### src/rtl/restador_serial_16bits_pkg.sv
`default_nettype none
// +----------------------------------------------------------------------------+
// | Module     : restador_serial_16bits_pkg                                    |
// | Description: Shared state encoding and sizing for the bit-serial subtractor|
// | Revision   : 1.0 - initial release                                         |
// +----------------------------------------------------------------------------+
package restador_serial_16bits_pkg;

  localparam int c_WIDTH = 16;
  localparam int c_CNT_W = $clog2(c_WIDTH);

  typedef enum logic [1:0] {
    ST_IDLE = 2'd0,
    ST_RUN  = 2'd1,
    ST_DONE = 2'd2
  } state_t;

endpackage
`default_nettype wire

### src/rtl/restador_serial_16bits_if.sv
`default_nettype none
// +----------------------------------------------------------------------------+
// | Module     : restador_serial_16bits_if                                     |
// | Description: Operand/result valid-ready bus of the bit-serial subtractor   |
// | Revision   : 1.0 - initial release                                         |
// +----------------------------------------------------------------------------+
interface restador_serial_16bits_if
  import restador_serial_16bits_pkg::*;
#(
  parameter int WIDTH = c_WIDTH
);
  logic             in_valid;
  logic             in_ready;
  logic [WIDTH-1:0] A;
  logic [WIDTH-1:0] B;
  logic             borrow_in;
  logic             out_valid;
  logic             out_ready;
  logic [WIDTH-1:0] DIFF;
  logic             borrow_out;
  logic             zero;
  logic             ovf;

  modport master (
    output in_valid, A, B, borrow_in, out_ready,
    input  in_ready, out_valid, DIFF, borrow_out, zero, ovf
  );

  modport slave (
    input  in_valid, A, B, borrow_in, out_ready,
    output in_ready, out_valid, DIFF, borrow_out, zero, ovf
  );
endinterface
`default_nettype wire

### src/rtl/restador_completo_1bit.sv
`default_nettype none
// +----------------------------------------------------------------------------+
// | Module     : restador_completo_1bit                                        |
// | Description: Combinational 1-bit full subtractor (a - b - bin)             |
// | Revision   : 1.0 - initial release                                         |
// +----------------------------------------------------------------------------+
module restador_completo_1bit (
  input  wire logic a,
  input  wire logic b,
  input  wire logic bin,
  output logic      d,
  output logic      bout
);
  assign d    = a ^ b ^ bin;
  assign bout = (~a & b) | (~(a ^ b) & bin);
endmodule
`default_nettype wire

### src/rtl/restador_serial_16bits.sv
`default_nettype none
// +----------------------------------------------------------------------------+
// | Module     : restador_serial_16bits                                        |
// | Description: Bit-serial subtractor DIFF = A - B - borrow_in, LSB first     |
// | Revision   : 1.0 - initial release                                         |
// +----------------------------------------------------------------------------+
module restador_serial_16bits
  import restador_serial_16bits_pkg::*;
#(
  parameter int WIDTH = c_WIDTH
) (
  input  wire logic                clk,
  input  wire logic                rst,
  restador_serial_16bits_if.slave  bus
);
  localparam int CNT_W = $clog2(WIDTH);

  state_t           r_state;
  state_t           w_state_nxt;
  logic [WIDTH-1:0] r_a;
  logic [WIDTH-1:0] r_b;
  logic [WIDTH-2:0] r_res;
  logic [CNT_W-1:0] r_cnt;
  logic             r_br;
  logic [WIDTH-1:0] r_diff;
  logic             r_bout;
  logic             r_zero;
  logic             r_ovf;

  logic             w_d;
  logic             w_bout;
  logic             w_last;
  logic             w_in_ready;
  logic             w_out_valid;
  logic [WIDTH-1:0] w_res_shift;

  restador_completo_1bit u_cell (
    .a    (r_a[0]),
    .b    (r_b[0]),
    .bin  (r_br),
    .d    (w_d),
    .bout (w_bout)
  );

  assign w_last      = (r_cnt == CNT_W'(WIDTH - 1));
  // New bit enters from the MSB side; on the last bit this is the full result.
  assign w_res_shift = {w_d, r_res};

  always_ff @(posedge clk or posedge rst) begin
    if (rst) begin
      r_state <= ST_IDLE;
    end else begin
      r_state <= w_state_nxt;
    end
  end

  always_comb begin
    w_state_nxt = r_state;
    w_in_ready  = 1'b0;
    w_out_valid = 1'b0;
    case (r_state)
      ST_IDLE: begin
        w_in_ready = 1'b1;
        if (bus.in_valid) w_state_nxt = ST_RUN;
      end
      ST_RUN: begin
        if (w_last) w_state_nxt = ST_DONE;
      end
      ST_DONE: begin
        w_out_valid = 1'b1;
        if (bus.out_ready) w_state_nxt = ST_IDLE;
      end
      default: w_state_nxt = ST_IDLE;
    endcase
  end

  always_ff @(posedge clk or posedge rst) begin
    if (rst) begin
      r_a    <= '0;
      r_b    <= '0;
      r_res  <= '0;
      r_cnt  <= '0;
      r_br   <= 1'b0;
      r_diff <= '0;
      r_bout <= 1'b0;
      r_zero <= 1'b0;
      r_ovf  <= 1'b0;
    end else begin
      if (r_state == ST_IDLE && bus.in_valid) begin
        r_a   <= bus.A;
        r_b   <= bus.B;
        r_br  <= bus.borrow_in;
        r_cnt <= '0;
      end else if (r_state == ST_RUN) begin
        r_a   <= r_a >> 1;
        r_b   <= r_b >> 1;
        r_br  <= w_bout;
        r_res <= w_res_shift[WIDTH-1:1];
        r_cnt <= r_cnt + 1'b1;
        // Last bit: r_a[0]/r_b[0] are the operand MSBs, w_d is the result MSB.
        if (w_last) begin
          r_diff <= w_res_shift;
          r_bout <= w_bout;
          r_zero <= (w_res_shift == '0);
          r_ovf  <= (r_a[0] ^ r_b[0]) & (w_d ^ r_a[0]);
        end
      end
    end
  end

  assign bus.in_ready   = w_in_ready;
  assign bus.out_valid  = w_out_valid;
  assign bus.DIFF       = r_diff;
  assign bus.borrow_out = r_bout;
  assign bus.zero       = r_zero;
  assign bus.ovf        = r_ovf;

endmodule
`default_nettype wire
### src/flat_wrapper.sv
// flat-port wrapper written by rule: the top's interface ports become plain ports
module restador_serial_16bits_flat import restador_serial_16bits_pkg::*;
#(
  parameter int WIDTH = c_WIDTH
)
  (clk, rst, bus_in_valid, bus_A, bus_B, bus_borrow_in, bus_out_ready, bus_in_ready, bus_out_valid, bus_DIFF, bus_borrow_out, bus_zero, bus_ovf);
  restador_serial_16bits_if #(.WIDTH(WIDTH)) bus_i ();
  input  wire logic clk;
  input  wire logic rst;
  input wire logic [$bits(bus_i.in_valid)-1:0] bus_in_valid;
  input wire logic [$bits(bus_i.A)-1:0] bus_A;
  input wire logic [$bits(bus_i.B)-1:0] bus_B;
  input wire logic [$bits(bus_i.borrow_in)-1:0] bus_borrow_in;
  input wire logic [$bits(bus_i.out_ready)-1:0] bus_out_ready;
  output wire logic [$bits(bus_i.in_ready)-1:0] bus_in_ready;
  output wire logic [$bits(bus_i.out_valid)-1:0] bus_out_valid;
  output wire logic [$bits(bus_i.DIFF)-1:0] bus_DIFF;
  output wire logic [$bits(bus_i.borrow_out)-1:0] bus_borrow_out;
  output wire logic [$bits(bus_i.zero)-1:0] bus_zero;
  output wire logic [$bits(bus_i.ovf)-1:0] bus_ovf;
  assign bus_i.in_valid = bus_in_valid;
  assign bus_i.A = bus_A;
  assign bus_i.B = bus_B;
  assign bus_i.borrow_in = bus_borrow_in;
  assign bus_i.out_ready = bus_out_ready;
  assign bus_in_ready = bus_i.in_ready;
  assign bus_out_valid = bus_i.out_valid;
  assign bus_DIFF = bus_i.DIFF;
  assign bus_borrow_out = bus_i.borrow_out;
  assign bus_zero = bus_i.zero;
  assign bus_ovf = bus_i.ovf;
  restador_serial_16bits #(.WIDTH(WIDTH)) u_core (.clk(clk), .rst(rst), .bus(bus_i));
endmodule
### config.mk
export PLATFORM = ihp-sg13g2
export DESIGN_NAME = restador_serial_16bits_flat
export DESIGN_NICKNAME = d
export VERILOG_FILES = /design/src/rtl/restador_serial_16bits_pkg.sv /design/src/rtl/restador_serial_16bits_if.sv /design/src/rtl/restador_completo_1bit.sv /design/src/rtl/restador_serial_16bits.sv /design/src/flat_wrapper.sv
export SDC_FILE = /design/constraint.sdc
export NUM_CORES = 1
export LEC_CHECK = 0
export BUFFER_PORTS_ARGS = -buffer_cell sg13g2_buf_1
export CAP_MARGIN = 20
export CORE_MARGIN = 20
export CORE_UTILIZATION = 35
export DETAILED_ROUTE_END_ITERATION = 12
export MAX_ROUTING_LAYER = Metal4
export PLACE_DENSITY = 0.65
export SYNTH_ARGS = -nofsm -noshare
export SYNTH_HDL_FRONTEND = slang
export SYNTH_HIERARCHICAL = 1
export SYNTH_SLANG_ARGS = --single-unit
export TNS_END_PERCENT = 10
### constraint.sdc
create_clock -name clk -period 1.5 [get_ports clk]
set_input_delay 0.15 -clock clk [delete_from_list [all_inputs] [get_ports clk]]
set_output_delay 0.15 -clock clk [all_outputs]
set_load 0.05 [all_outputs]
### ihp-sg13g2_excerpts/config.mk
# Excerpt of ihp-sg13g2/config.mk
# A value set with ?= is a default, which the design's own settings replace.
export DONT_USE_CELLS += \
sg13g2_lgcp_1 \
sg13g2_sighold \
sg13g2_slgcp_1 \
sg13g2_dfrbp_2
export CORE_MARGIN ?= 17.5
export PLACE_DENSITY ?= 0.65
export MIN_ROUTING_LAYER    ?= Metal2
export MAX_ROUTING_LAYER    ?= Metal5
### ihp-sg13g2_excerpts/tech.lef
# Excerpt of ihp-sg13g2/lef/sg13g2_tech.lef
LAYER Metal2
  TYPE ROUTING ;
  DIRECTION VERTICAL ;
  PITCH 0.48 ;
  WIDTH 0.20 ;
END Metal2
LAYER Metal3
  TYPE ROUTING ;
  DIRECTION HORIZONTAL ;
  PITCH 0.42 ;
  WIDTH 0.20 ;
END Metal3
LAYER Metal4
  TYPE ROUTING ;
  DIRECTION VERTICAL ;
  PITCH 0.48 ;
  WIDTH 0.20 ;
END Metal4
LAYER Metal5
  TYPE ROUTING ;
  DIRECTION HORIZONTAL ;
  PITCH 0.42 ;
  WIDTH 0.20 ;
END Metal5
# Excerpt of ihp-sg13g2/lef/sg13g2_stdcell.lef
SITE CoreSite
  CLASS CORE ;
  SIZE 0.48 BY 3.78 ;
END CoreSite
### ihp-sg13g2_excerpts/setRC.tcl
# Excerpt of ihp-sg13g2/setRC.tcl
# Resistance in kohm and capacitance in pF, per um of wire. Final timing uses extracted values instead.
set_layer_rc -layer Metal2 -resistance 2.53519E-03 -capacitance 1.69121E-04
set_layer_rc -layer Metal3 -resistance 1.54329E-03 -capacitance 1.82832E-04
set_layer_rc -layer Metal4 -resistance 6.31424E-04 -capacitance 1.66454E-04
set_layer_rc -layer Metal5 -resistance 6.84051E-04 -capacitance 8.57431E-05
set_wire_rc -signal -resistance 2.07259E-03 -capacitance 1.73072E-04
set_wire_rc -clock -resistance 2.48603E-03 -capacitance 1.44812E-04
### ihp-sg13g2_excerpts/cells.lib
/* Parts of the Liberty data used for synthesis and timing (excerpt, values as in the source). It
   holds, for a selection of cell families, the type with the most instances after synthesis (run
   1). It also covers part of the worst setup path after synthesis (run 1). Some of that path's arcs
   have their delay table, with only the index points near the path's slews and loads. Where several
   tables fit an arc's edges, the slowest sets its delay; tables that set no delay on this path are
   left out. Everything else is left out. */
/* ihp-sg13g2/lib/sg13g2_stdcell_typ_1p20V_25C.lib */
library (sg13g2_stdcell_typ_1p20V_25C) {
  delay_model : table_lookup;
  capacitive_load_unit (1,pf);
  leakage_power_unit : "1pW";
  time_unit : "1ns";
  voltage_unit : "1V";
  input_threshold_pct_fall : 50;
  input_threshold_pct_rise : 50;
  nom_temperature : 25;
  nom_voltage : 1.2;
  output_threshold_pct_fall : 50;
  output_threshold_pct_rise : 50;
  slew_lower_threshold_pct_fall : 20;
  slew_lower_threshold_pct_rise : 20;
  slew_upper_threshold_pct_fall : 80;
  slew_upper_threshold_pct_rise : 80;
  operating_conditions (sg13g2_stdcell_typ_1p20V_25C) {
    process : 1;
    temperature : 25;
    voltage : 1.2;
  }
  lu_table_template (TIMING_DELAY_7x7ds1) {
    variable_1 : input_net_transition;
    variable_2 : total_output_net_capacitance;
  }
  cell (sg13g2_a22oi_1) {
    area : 10.8486;
    cell_leakage_power : 138.865;
    pin (Y) {
      direction : "output";
      function : "!((A1*A2)+(B1*B2))";
      timing () {
        related_pin : "B1";
        timing_sense : negative_unate;
        timing_type : combinational;
        when : "(A1 * !A2)";
        cell_fall (TIMING_DELAY_7x7ds1) {
          index_1 ("0.0186, 0.0966, 0.174");
          index_2 ("0.001, 0.0234, 0.039");
          values ( \
            "0.0392895, 0.132523, 0.196442", \
            "0.0650739, 0.169775, 0.234439", \
            "0.0807496, 0.201356, 0.269038" \
          );
        }
      }
    }
    pin (A1) {
      direction : "input";
      capacitance : 0.00310361;
    }
    pin (A2) {
      direction : "input";
      capacitance : 0.00309569;
    }
    pin (B1) {
      direction : "input";
      capacitance : 0.00303787;
    }
    pin (B2) {
      direction : "input";
      capacitance : 0.00301539;
    }
  }
  cell (sg13g2_and2_1) {
    area : 9.072;
    pin (X) {
      direction : "output";
      function : "(A*B)";
      timing () {
        related_pin : "B";
        timing_sense : positive_unate;
        timing_type : combinational;
        cell_rise (TIMING_DELAY_7x7ds1) {
          index_1 ("0.3294, 0.6408");
          index_2 ("0.001, 0.0234, 0.039");
          values ( \
            "0.153264, 0.226618, 0.270243", \
            "0.194895, 0.275986, 0.319144" \
          );
        }
      }
    }
    pin (A) {
      direction : "input";
      capacitance : 0.00254256;
    }
    pin (B) {
      direction : "input";
      capacitance : 0.00253612;
    }
  }
  cell (sg13g2_buf_4) {
    area : 14.5152;
    pin (X) {
      direction : "output";
      function : "A";
      timing () {
        related_pin : "A";
        timing_sense : positive_unate;
        timing_type : combinational;
        cell_rise (TIMING_DELAY_7x7ds1) {
          index_1 ("0.0186, 0.0966, 0.174");
          index_2 ("0.001, 0.0936, 0.156");
          values ( \
            "0.0708627, 0.146472, 0.190494", \
            "0.112562, 0.189354, 0.233147", \
            "0.142069, 0.221334, 0.264958" \
          );
        }
      }
    }
    pin (A) {
      direction : "input";
      capacitance : 0.00370215;
    }
  }
  cell (sg13g2_buf_8) {
    area : 23.5872;
    pin (X) {
      direction : "output";
      function : "A";
      timing () {
        related_pin : "A";
        timing_sense : positive_unate;
        timing_type : combinational;
        cell_rise (TIMING_DELAY_7x7ds1) {
          index_1 ("0.0186, 0.0966");
          index_2 ("0.001, 0.1872");
          values ( \
            "0.0558704, 0.128711", \
            "0.0936785, 0.167695" \
          );
        }
      }
    }
    pin (A) {
      direction : "input";
      capacitance : 0.00856578;
    }
  }
  cell (sg13g2_dfrbpq_1) {
    area : 48.9888;
    cell_leakage_power : 510.516;
    pin (Q) {
      direction : "output";
      function : "IQ";
      timing () {
        related_pin : "CLK";
        timing_sense : non_unate;
        timing_type : rising_edge;
        cell_fall (TIMING_DELAY_7x7ds1) {
          index_1 ("0.0186, 0.0966");
          index_2 ("0.001, 0.0234, 0.039");
          values ( \
            "0.154285, 0.209118, 0.243731", \
            "0.191894, 0.246853, 0.281603" \
          );
        }
      }
    }
    pin (CLK) {
      direction : "input";
      capacitance : 0.00276968;
    }
    pin (D) {
      direction : "input";
      capacitance : 0.00141962;
    }
    pin (RESET_B) {
      direction : "input";
      capacitance : 0.00508666;
    }
    ff (IQ,IQN) {
      clear : "RESET_B'";
      clocked_on : "CLK";
      next_state : "D";
    }
  }
  cell (sg13g2_mux2_1) {
    area : 18.144;
    cell_leakage_power : 246.339;
    pin (X) {
      direction : "output";
      function : "(!S*A0)+(S*A1)";
    }
    pin (A0) {
      direction : "input";
      capacitance : 0.00278055;
    }
    pin (A1) {
      direction : "input";
      capacitance : 0.00288461;
    }
    pin (S) {
      direction : "input";
      capacitance : 0.00505031;
    }
  }
  cell (sg13g2_nand2_1) {
    area : 7.2576;
    cell_leakage_power : 81.2456;
    pin (Y) {
      direction : "output";
      function : "!(A*B)";
      timing () {
        related_pin : "A";
        timing_sense : negative_unate;
        timing_type : combinational;
        cell_rise (TIMING_DELAY_7x7ds1) {
          index_1 ("0.0186, 0.0966, 0.174");
          index_2 ("0.001, 0.0234, 0.039");
          values ( \
            "0.022718, 0.0868603, 0.130096", \
            "0.0437056, 0.129513, 0.174291", \
            "0.0541793, 0.163308, 0.213434" \
          );
        }
      }
    }
    pin (A) {
      direction : "input";
      capacitance : 0.00288593;
    }
    pin (B) {
      direction : "input";
      capacitance : 0.00297812;
    }
  }
  cell (sg13g2_nor2_1) {
    area : 7.2576;
    pin (Y) {
      direction : "output";
      function : "!(A+B)";
      timing () {
        related_pin : "A";
        timing_sense : negative_unate;
        timing_type : combinational;
        cell_rise (TIMING_DELAY_7x7ds1) {
          index_1 ("0.0186, 0.0966");
          index_2 ("0.039, 0.0648");
          values ( \
            "0.262696, 0.410879", \
            "0.294121, 0.442904" \
          );
        }
      }
    }
    pin (A) {
      direction : "input";
      capacitance : 0.00304068;
    }
    pin (B) {
      direction : "input";
      capacitance : 0.00291906;
    }
  }
}
After elaboration in Yosys (flattened, before gate mapping)
Cells that the tools add are included.

word-level totals
  register bits = 73
  output and inout port bits = 21
  word-level logic and storage cells = 48

operators by class
  add/subtract/negate cells = 1
  eq/ne operators = 6
  multiplexer cells = 14
  bitwise logic cells = 10
  reduce and logical (&&, ||, !) cells = 7

operators by type and width
  cell                   number
  $mux W16               4
  $logic_not A16 Y1      1
  $mux W4                2
  $mux W2                3
  $pmux W2 S3            1
  $reduce_and A3 Y1      2
  $add A4 B1 Y4 const B  1
  $eq A4 B4 Y1 const B   1
  $mux W1                4
  $ne A2 B2 Y1 const B   2
  $and A1 B1 Y1          3
  $not A1 Y1             3
  $xor A1 B1 Y1          3
  $eq A2 B1 Y1 const B   1
  $eq A2 B2 Y1 const B   1
  $logic_not A2 Y1       1
  $ne A2 B1 Y1 const B   1
  $reduce_and A2 Y1      1
  $reduce_bool A2 Y1     1
  $logic_and A1 B1 Y1    1
  $or A1 B1 Y1           1

Depth between registers and ports, before layout
Gate-level depths: netlist (run 1).

  depth in word-level cells = 6
  depth in mapped cells = 6

Hierarchy
Netlist (run 1), hierarchy kept.

by module, submodules not included
  module                  instances  cells an instance  area each (um^2)  seq. area each (um^2)
  restador_serial_16bits  1          255                5,561.8           3,576.2
  restador_completo_1bit  1          5                  52.6              0.0

Worst setup path before layout (run 1)
Ideal clock, no wire load.

  path kind = register to register
  from = reg u_core.r_state[0]
  to = reg u_core.r_b[0]
  arrival = 1,027 ps
  setup slack = 356 ps
  stages on the path, launching flop included = 7
  buffers on the path = 2
  cells stage by stage = dfrbpq_1 -> nor2_1 -> and2_1 -> buf_4 -> buf_8 -> a22oi_1 -> nand2_1

between the ends
  word-level cells in the longest chain between the ends = 3
  elaborated cells between the ends (all ways) = 5
  those cells by class = eq/ne: 1; mux: 1; reduce/logical: 3

ends and longest elaborated chain
  element                                                line                          source
  start: declaration                                     restador_serial_16bits.sv:18  state_t r_state;
  start signal: assignment                               restador_serial_16bits.sv:53  r_state <= w_state_nxt;
  $logic_not A2 Y1                                       restador_serial_16bits.sv:89  if (r_state == ST_IDLE && bus.in_valid) begin
  $logic_and A1 B1 Y1                                    restador_serial_16bits.sv:89
  $mux W16 / $reduce_bool A2 Y1 (equally long branches)  --
  end signal: assignment                                 restador_serial_16bits.sv:91  r_b <= bus.B;
  end signal: assignment                                 restador_serial_16bits.sv:96  r_b <= r_b >> 1;
  end: declaration                                       restador_serial_16bits.sv:21  logic [WIDTH-1:0] r_b;

Parallel ways exist; a longest one is shown, timed or not.
A chain may end at the register's enable or synchronous reset.

Worst setup path in the final report (run 1)
  from = reg u_core.r_cnt[1]
  to = reg u_core.r_diff[15] (netlist: u_core/bus.DIFF[15])

between the ends
  word-level cells in the longest chain between the ends = 2

ends and longest elaborated chain
  element                             line                           source
  start: declaration                  restador_serial_16bits.sv:23   logic [CNT_W-1:0] r_cnt;
  start signal: assignment            restador_serial_16bits.sv:99   r_cnt <= r_cnt + 1'b1;
  $eq A4 B4 Y1                        restador_serial_16bits.sv:45   assign w_last = (r_cnt == CNT_W'(WIDTH - 1));
  $reduce_and A3 Y1 (no source line)  --
  end signal: assignment              restador_serial_16bits.sv:102  r_diff <= w_res_shift;
  end: declaration                    restador_serial_16bits.sv:25   logic [WIDTH-1:0] r_diff;

No other way between the ends.

Use of the excerpt's cells after synthesis (run 1)
cells by type
  cell              number  total area (um^2)
  dfrbpq_1          73      3,576.2
  nand2_1           68      493.5
  a22oi_1           31      336.3
  mux2_1            25      453.6
  nor2_1            6       43.5
  buf_8             4       94.3
  buf_4             2       29.0
  and2_1            2       18.1
  other types (17)  49      569.7
  all cells         260     5,614.4

Worst setup path after synthesis (run 1), arc by arc
Ideal clock, no wire load.

launch
  path kind = register to register
  clock arrival at the launching flip-flop = 0.0000 ns

arc by arc
  cell      timing arc  transitions   input transition (ns)  fanout  output load (pF)  arc delay (ns)
  dfrbpq_1  CLK -> Q    rise -> fall  0.0000                 6       0.0180            0.1869
  nor2_1    A -> Y      fall -> rise  0.0633                 2       0.0526            0.3589
  and2_1    B -> X      rise -> rise  0.4417                 2       0.0065            0.1870
  buf_4     A -> X      rise -> rise  0.0503                 10      0.0428            0.1222
  buf_8     A -> X      rise -> rise  0.0597                 10      0.0318            0.0879
  a22oi_1   B1 -> Y     rise -> fall  0.0310                 1       0.0028            0.0512
  nand2_1   A -> Y      fall -> rise  0.0514                 1       0.0014            0.0329

end of the path
  arrival = 1.0271 ns
  required time = 1.3829 ns
  setup slack = 0.3558 ns

==> impl_results.md, run 1 <==
- Outcome: finished with violations
- Failing checks: max-fanout violations
- Root Driver: buf_4
- Initial antenna violation count: 0
- Synth Register Bits: 73
- First-pass GRT wire length: 15,800 um
- Commonest cells post-synth: dfrbpq_1, nand2_1, a22oi_1
- Worst R2R End: u_core/bus.DIFF[15]$_DFFE_PP0P_
- Top-count cell post-synth: dfrbpq_1
- Aggregate global routing overflow: 0
- Yosys Warn Count: 5
- CTS Hold Buffers Added: 7
- H-Tree Depth: 4
- I/O pin count: 58
- Crit path max-delay family: simple AND/OR/NAND/NOR gates
- Register area share after synthesis: 0.637
- R2r worst-path depth: 4
- Worst VDD drop: 0.0301 V
- PwrDens: 1070 nW/um2
- Share of the synthesized area in the top cell type: 0.637
- WHS Path Cells: 3
- R2R Setup Slk: 0.32 ns
- Core Rows: 32
- Post-cts resize count: 0
- Total Power: 0.00713 W
- Tcrit/Tclk final: 0.790
- Fill count: 902
- Max Freq: 0.844 GHz
- Crit path max fanout: 8
- Worst R2R Start: u_core/r_cnt[1]$_DFFE_PP0P_
- Core box area: 15,300 um2
- Static Leakage: 576 nW
- # setup viols final: 0
- Max Cap Viol: 0
- Buf/Inv on CP: 1
- Worst skew pair latency: 0.33 ns
- Worst Tran Pin Value: 0.470 ns
- Mapped Avg Cell Area: 21.6 um2
- ANT nets after route: 0
- Max-fanout violation count: 1
- PortBufs: 57
- Die width: 167 um
- Final hold vios: 0
- Post-Route Utilization: 0.438
- Synth Net Count: 297
- Final Max Slew Viols: 0
- Post-synthesis cell area: 5620 um2
- Final instance area: 6680 um2
- HP Class: in2reg
- CP max-delay cell: buf_1
- Starting Density: 0.368
- Via count: 2,187
- Top cells by area, synth: dfrbpq_1, nand2_1, mux2_1, a22oi_1, mux2_2
- Crit Path Class: reg2reg
- Top FF cell, synth: dfrbpq_1
- Post-DP Area: 6070 um2
- Share of cells above drive strength 1: 0.0811
- Setup_tns: 0 ns
- CTS buffer count: 17
- RSZ-0062 raised after global routing: no
- Total GRT Usage: 0.0698
- Crit-path cells: nand4_1 -> nor2_2 -> buf_1 -> mux2_2
- Worst Hold Launch: bus_B[13]
- Drc violations: 0
- Distinct cells, synth: 25
- Largest net degree at the start of global routing: 17
- DRT Pass-1 Iters: 4
- Minimum clock period after layout: 1.18 ns
- Crit. End Element: flip-flop
- Die footprint: 27,800 um2
- DRT Wirelength: 9740 um
- Vias in the first global route: 2,417
- Dominant cell type by area after synthesis: dfrbpq_1
- Postcts setup bufs: 0
- Drt wl/cell: 26.3 um
- CP Data Required Time: 1.71 ns
- Chip height: 167 um
- Post-detail-place hpwl: 7390 um
- CP arrival: 1.39 ns
- Post-Route Skew: 0.00307 ns
- Tap Count: 0
- 1st-iter DRT viols: 76
- Post-Synthesis Cells: 260
- Nets: 402
- Gpl congestion: 0.635
- Vias per Instance: 5.91
- CTS max path bufs: 2
- Number of diodes: 0
- Worst Setup SP: u_core/r_cnt[1]$_DFFE_PP0P_
- CP Launch Type: flip-flop
- CTS tree: built
- Slew HR: 0.813
- P&R area growth vs syn: 19.0%
- Worst Hold Path EP: u_core/r_b[13]$_DFFE_PP0P_
- Clock Pin Slew Worst Setup and Hold Paths: 0.03 ns
- Slowest stage delay, CP: 0.24 ns
- Clk sink count: 73
[layer usage]
metal | up-vias | wire length, um | track usage
Metal1 | 1182 | - | -
Metal3 | 20 | 4790 | 0.0878
Metal5 | - | 0 | -
Metal2 | 985 | 4860 | 0.116
Metal4 | 0 | 89 | 0
[worst reg2reg max path, stage delays in order (launching register included)]
cell and delay (ns):
dfrbpq_1 0.23, nand4_1 0.18, nor2_2 0.20, buf_1 0.24, mux2_2 0.22
[power by group]
group | internal [W] | switching [W]
Combinational | 0.000711 | 0.000945
Sequential | 0.00380 | 0.000354
Clock | 0.000816 | 0.000507
Total | 0.00532 | 0.00181
[area by class of cell]
class                      count  area [um2]  share of cell area
sequential                    73        3580               0.535
multi-input combinational    169        1820               0.273
timing repair buffer         101         835               0.125
clock buffer                  17         392              0.0587
clock inverter                 7        38.1             0.00570
inverter                       3        18.1             0.00272
[metrics by stage]
stage,hold WS (ns),cells,setup WS [ns]
floorplan,0.246,260,0.356
global placement,0.276,335,0.385
detailed placement,0.279,335,0.330
CTS,0.000308,366,0.329
global route,0.000302,370,0.204
finish,0.0157,370,0.315
[placed cells by master, fill, tap and decap left out]
cell type and n:
xor2_1 2, a21o_1 2, nand2b_1 2, or2_2 1, and2_1 2, inv_2 1
nor4_1 4, buf_4 1, dfrbpq_1 73, buf_8 16, nor2b_2 1, a22oi_1 31
o21ai_1 8, nor3_1 1, xnor2_1 2, nor2_2 1, nand4_1 3, nand3_1 1
inv_1 9, mux2_2 8, buf_2 1, mux2_1 25, nand2_1 68, nand3b_1 1
buf_1 89, dlygate4sd3_1 11, nor2_1 6
[how the worst max path moves through the flow]
stage	endpoint	slack, ns	depth (start not counted)
after floorplan	u_core/r_b[0]$_DFFE_PP0P_	0.36	6
after global placement	u_core/bus.DIFF[15]$_DFFE_PP0P_	0.38	4
after detailed placement	u_core/r_a[12]$_DFFE_PP0P_	0.33	5
after CTS	u_core/r_a[12]$_DFFE_PP0P_	0.33	4
after global routing	u_core/r_a[12]$_DFFE_PP0P_	0.20	4
final	u_core/bus.DIFF[15]$_DFFE_PP0P_	0.32	4
[cells by family after synthesis]
kind of cell           Yosys count  synth area share
AND/OR/NAND/NOR                 91             0.127
flip-flops                      73             0.637
buffers and inverters           18            0.0388
AO/OA/AOI/OAI                   41            0.0774
XOR/XNOR                         4            0.0103
multiplexers                    33             0.109
[flip-flops by register name (all words and copies together), names as in the netlist]
signal,cells
u_core/r_state,2
u_core/r_br,1
u_core/r_cnt,4
u_core/bus.DIFF,16
u_core/r_b,16
u_core/bus.borrow_out,1
u_core/bus.zero,1
u_core/r_a,16
u_core/bus.ovf,1
u_core/r_res,15
Power figures use the tool's default switching activity.
==> run 2: changes to the inputs <==
Settings changed: PLACE_DENSITY 0.65 to 0.63.
Clock period 1.5 ns to 1.2 ns, I/O delays scaled along.
==> run 2 against run 1 <==
Effect of this change: the run still ends with max-fanout violations unresolved; sequential power is 25% higher; wire length is 0.18% lower; maximum frequency is 8.3% higher; register-to-register slack worse by 0.21 ns; critical path type unchanged.
==> impl_results.md, run 2 (same netlist as run 1, synthesis figures left out) <==
- Outcome: finished with violations
- Failing checks: max-fanout violations
- Buf/Inv on CP: 1
- Sequential fraction of design power: 0.577
- Metal3 usage in global routing: 0.0821
- I/O pin count: 58
- Total Power: 0.00900 W
- Most common cell after layout, fill and taps aside: buf_1
- Crit Path Class: reg2reg
- Clock Pin Slew Worst Setup and Hold Paths: 0.03 ns
- Gpl congestion: 0.635
- Final hold vios: 0
- Max Cap Viol: 0
- CP Launch Type: flip-flop
- Most frequent cells in the layout: buf_1, dfrbpq_1, nand2_1
- CP arrival: 1.31 ns
- CP Data Required Time: 1.41 ns
- Root Driver: buf_4
- Nets: 424
- # setup viols final: 0
- Worst skew pair latency: 0.33 ns
- Drc violations: 0
- Crit-path cells: nand4_1 -> nor2_2 -> buf_2 -> mux2_1
- DRT Wirelength: 9720 um
- Tcrit/Tclk final: 0.912
- Static Leakage: 569 nW
- Global route hottest layer: Metal2
- Core box area: 15,300 um2
- Slew HR: 0.901
- Die width: 167 um
- Setup_tns: 0 ns
- CTS buffer count: 17
- Starting Density: 0.368
- Clock network fraction of total power: 0.184
- Fill count: 844
- Minimum clock period after layout: 1.09 ns
- Die footprint: 27,800 um2
- Worst VDD drop: 0.0190 V
- GRT Metal2 Usage: 0.119
- Post-Route Skew: 0.00311 ns
- HP Class: in2reg
- Chip height: 167 um
- Aggregate global routing overflow: 0
- Post-detail-place hpwl: 7370 um
- RSZ-0062 raised after global routing: no
- PortBufs: 57
- Largest net degree at the start of global routing: 17
- Metal4 GRT Util: 0
- Clk sink count: 73
- 1st-iter DRT viols: 100
- Postcts setup bufs: 0
- Crit path max fanout: 7
- Drt wl/cell: 24.8 um
- Worst Tran Pin Value: 0.249 ns
- Int Pwr: 0.00674 W
- Initial antenna violation count: 0
- DRT Pass-1 Iters: 4
- P_sw: 0.00226 W
- Number of diodes: 0
- Crit. End Element: flip-flop
- CTS Hold Buffers Added: 30
- Post-cts resize count: 0
- First-pass GRT wire length: 15,500 um
- Via count: 2,244
- H-Tree Depth: 4
- Slowest stage delay, CP: 0.25 ns
- Max-fanout violation count: 1
- CTS tree: built
- ANT nets after route: 0
- Max Freq: 0.914 GHz
- Total GRT Usage: 0.0683
- Vias in the first global route: 2,421
- PwrDens: 1270 nW/um2
- Tap Count: 0
- Hold_ws: 0.0180 ns
- CP max-delay cell: nor2_2
- P&R area growth vs syn: 25.9%
- Final Max Slew Viols: 0
- Sw Share: 0.251
- Vias per Instance: 5.72
- Core Rows: 32
- Crit path max-delay family: simple AND/OR/NAND/NOR gates
- Share of cells above drive strength 1: 0.112
- CTS max path bufs: 2
- Comb power frac: 0.239
run 2: cell types whose count changed in the layout (fill, tap and decap cells not counted):
cell | previous run | this run
buf_1 | 89 | 78
buf_2 | 1 | 12
buf_4 | 1 | 2
buf_8 | 16 | 18
dlygate4sd3_1 | 11 | 30
run 2: power groups by stage:
stage,Clock (W),Sequential (W),Combinational (W)
2_1_floorplan,0,0.00548,0.00128
3_3_place_gp,0,0.00521,0.00208
3_5_place_dp,0,0.00523,0.00212
4_1_cts,0.00169,0.00519,0.00219
5_1_grt,0.00178,0.00529,0.00236
6_report,0.00165,0.00519,0.00215
run 2: final cells by class:
cell class / instances / area [um2] / share of cell area
repair buffers: 123 / 1230 / 0.173
flip-flops and latches: 73 / 3580 / 0.506
clock inverters: 7 / 38.1 / 0.00539
inverters: 3 / 18.1 / 0.00257
multi-input cells: 169 / 1820 / 0.258
clock buffers: 17 / 392 / 0.0554
run 2: final timing paths:
check,start,slack (ns),endpoint,cells after the start
max in group asynchronous,rst,0.75,u_core/r_b[8]$_DFFE_PP0P_,4
hold reg to reg,u_core/r_a[2]$_DFFE_PP0P_,0.29,u_core/r_a[2]$_DFFE_PP0P_,2
setup / recovery,u_core/r_cnt[1]$_DFFE_PP0P_,0.11,u_core/bus.borrow_out$_DFFE_PP0P_,4
hold / removal,bus_B[0],0.02,u_core/r_b[0]$_DFFE_PP0P_,3
min in group asynchronous,rst,0.05,u_core/bus.DIFF[9]$_DFFE_PP0P_,2
setup reg to reg,u_core/r_cnt[1]$_DFFE_PP0P_,0.11,u_core/bus.borrow_out$_DFFE_PP0P_,4
run 2: stage by stage:
step,instance area (um2),setup WS [ns],cells,util
3_5_place_dp,6150,0.113,338,0.403
4_1_cts,7070,0.115,392,0.463
3_3_place_gp,6150,0.142,338,0.403
5_1_grt,7070,0.0537,392,0.463
2_1_floorplan,5620,0.0558,260,-
6_report,7070,0.106,392,0.463
run 2: routing by layer:
metal	vias to the layer above	routed length, um
Metal2	996	5050
Metal5	-	0
Metal1	1231	-
Metal4	0	80
Metal3	17	4600
run 2: tightest hold or removal path: stages:
cell and delay (ns):
buf_1 0.07, a22oi_1 0.07, nand2_1 0.03
==> run 3: changes to the inputs <==
Settings changed: SETUP_SLACK_MARGIN from default to 0.2.
==> run 3 against run 2 <==
Effect of this change: the run still ends with max-fanout violations unresolved; sequential share of layout area is 0.59 points lower; clock power hardly changed; hold slack got worse by 0.00069 ns; sequential power hardly changed; core utilization is 0.57 points higher; final area up 1.2%; largest power group unchanged; register-to-register slack improved by 0.09 ns; clock skew hardly changed; non-clock buffer count rose by 6.
==> impl_results.md, run 3 (same netlist as run 1, synthesis figures left out) <==
- Static Leakage: 564 nW
- Tap Count: 0
- Tcrit/Tclk final: 0.839
- R2r worst-path depth: 4
- CP Launch Type: flip-flop
- P_sw: 0.00228 W
- Worst skew pair latency: 0.33 ns
- CP arrival: 1.22 ns
- P&R area growth vs syn: 27.5%
- # setup viols final: 0
- Slowest stage delay, CP: 0.22 ns
- Sw Share: 0.251
- CTS max path bufs: 2
- Worst R2R Start: u_core/r_state[0]$_DFFE_PP0P_
- Nets: 430
- Outcome: finished with violations
- Clock Pin Slew Worst Setup and Hold Paths: 0.03 ns
- Final Max Slew Viols: 0
- Metal3 usage in global routing: 0.0826
- Sequential fraction of design power: 0.572
- Initial antenna violation count: 0
- Max-fanout violation count: 1
- Vias per Instance: 5.72
- Buf/Inv on CP: 2
- Setup WS post-layout: 0.193 ns
- Max Cap Viol: 0
- Number of diodes: 0
- Worst R2R End: u_core/r_res[0]$_DFFE_PP0P_
- Setup WS pre-CTS: 0.113 ns
- CTS tree: built
- Int Pwr: 0.00680 W
- Aggregate global routing overflow: 0
- R2R Setup Slk: 0.19 ns
- Drt wl/cell: 24.8 um
- H-Tree Depth: 4
- Final instance area: 7160 um2
- 1st-iter DRT viols: 99
- Crit path max fanout: 6
- Routed length on Metal2: 5150 um
- Clk sink count: 73
- DRT Wirelength: 9870 um
- Worst Tran Pin Value: 0.236 ns
- DRT Pass-1 Iters: 4
- Worst Hold Launch: bus_B[0]
- CP Data Required Time: 1.41 ns
- Metal3 WL: 4660 um
- Largest net degree at the start of global routing: 17
- Die width: 167 um
- Share of cells above drive strength 1: 0.136
- Comb power frac: 0.246
- WHS Path Cells: 3
- Post-DP Area: 6150 um2
- Total GRT Usage: 0.0688
- CTS buffer count: 17
- Core Rows: 32
- Crit Path Class: reg2reg
- Root Driver: buf_4
- CP most frequent cell: buf_1
- Post-Route Skew: 0.00316 ns
- Most common cell after layout, fill and taps aside: buf_1
- Setup_tns: 0 ns
- Metal4 GRT Util: 0
- Crit. End Element: flip-flop
- ANT nets after route: 0
- PortBufs: 57
- Vias in the first global route: 2,417
- Gpl congestion: 0.635
- Most frequent cells in the layout: buf_1, dfrbpq_1, nand2_1
- Post-detail-place hpwl: 7370 um
- First-pass GRT wire length: 15,600 um
- I/O pin count: 58
- Final hold vios: 0
- Core box area: 15,300 um2
- Drc violations: 0
- Chip height: 167 um
- Clock network fraction of total power: 0.182
- Worst VDD drop: 0.0207 V
- Global route hottest layer: Metal2
- Die footprint: 27,800 um2
- RSZ-0062 raised after global routing: yes
- Failing checks: max-fanout violations
- Crit-path cells: nor2b_2 -> buf_1 -> buf_1 -> mux2_1
- Worst Hold Path EP: u_core/r_b[0]$_DFFE_PP0P_
- Max Freq: 0.993 GHz
- Metal4 wire len: 65 um
- HP Class: in2reg
- Crit path max-delay family: buffers and inverters
- Slew HR: 0.906
- Hold_ws: 0.0173 ns
- GRT Metal2 Usage: 0.120
- PwrDens: 1270 nW/um2
- Minimum clock period after layout: 1.01 ns
- Via count: 2,275
- Starting Density: 0.368
- CP max-delay cell: dfrbpq_1
run 3: cell count changes in the layout (fill, tap and decap cells not counted), sizes merged:
| cell | delta |
|---|---|
| buf | +6 |
run 3: routing by layer:
metal / part of all wire / vias up
Metal1: - / 1241
Metal4: 0.0066 / 0
Metal2: 0.52 / 1018
Metal5: 0 / -
Metal3: 0.47 / 16
run 3: power groups by stage:
| stage | Sequential (W) | Clock (W) | Combinational (W) |
|---|---|---|---|
| after floorplan | 0.00548 | 0 | 0.00128 |
| after global placement | 0.00521 | 0 | 0.00208 |
| after detailed placement | 0.00523 | 0 | 0.00212 |
| after CTS | 0.00519 | 0.00169 | 0.00222 |
| after global routing | 0.00529 | 0.00178 | 0.00245 |
| final | 0.00519 | 0.00166 | 0.00223 |
run 3: metrics by stage:
step	instances	total power (W)	util
2_1_floorplan	260	0.00677	-
3_3_place_gp	338	0.00729	0.403
3_5_place_dp	338	0.00735	0.403
4_1_cts	394	0.00911	0.465
5_1_grt	398	0.00952	0.469
6_report	398	0.00908	0.469
run 3: layout make-up:
| type | count | area (um2) |
|---|---|---|
| fill | 846 | 8110 |
| sequential | 73 | 3580 |
| multi-input combinational | 169 | 1820 |
| timing repair buffer | 129 | 1310 |
| clock buffer | 17 | 392 |
| clock inverter | 7 | 38.1 |
| inverter | 3 | 18.1 |
run 3: worst max-delay path by stage:
stage / slack, ns / from / cells past startpoint / endpoint
finish: 0.19 / u_core/r_state[0]$_DFFE_PP0P_ / 4 / u_core/r_res[0]$_DFFE_PP0P_
CTS: 0.13 / u_core/r_state[1]$_DFFE_PP0P_ / 3 / bus_out_valid
global placement: 0.14 / u_core/r_cnt[1]$_DFFE_PP0P_ / 4 / u_core/bus.DIFF[15]$_DFFE_PP0P_
floorplan: 0.06 / u_core/r_state[0]$_DFFE_PP0P_ / 6 / u_core/r_b[0]$_DFFE_PP0P_
global route: 0.14 / u_core/r_state[0]$_DFFE_PP0P_ / 4 / u_core/r_res[0]$_DFFE_PP0P_
detailed placement: 0.11 / u_core/r_cnt[1]$_DFFE_PP0P_ / 4 / u_core/bus.DIFF[15]$_DFFE_PP0P_
run 3: worst reg2reg max path: stages, from the launching register on:
cell and delay, ns:
dfrbpq_1 0.22, nor2b_2 0.19, buf_1 0.15, buf_1 0.15
mux2_1 0.18
run 3: timing repair:
item / CTS / global route
gates cloned: 0 / 0
setup endpoints to repair: 48 / 45
hold buffers: 30 / 0
pin swaps: 2 / 2
resized for setup: 0 / 11
endpoints found under the hold margin: 30 / 0
setup buffers: 2 / 4
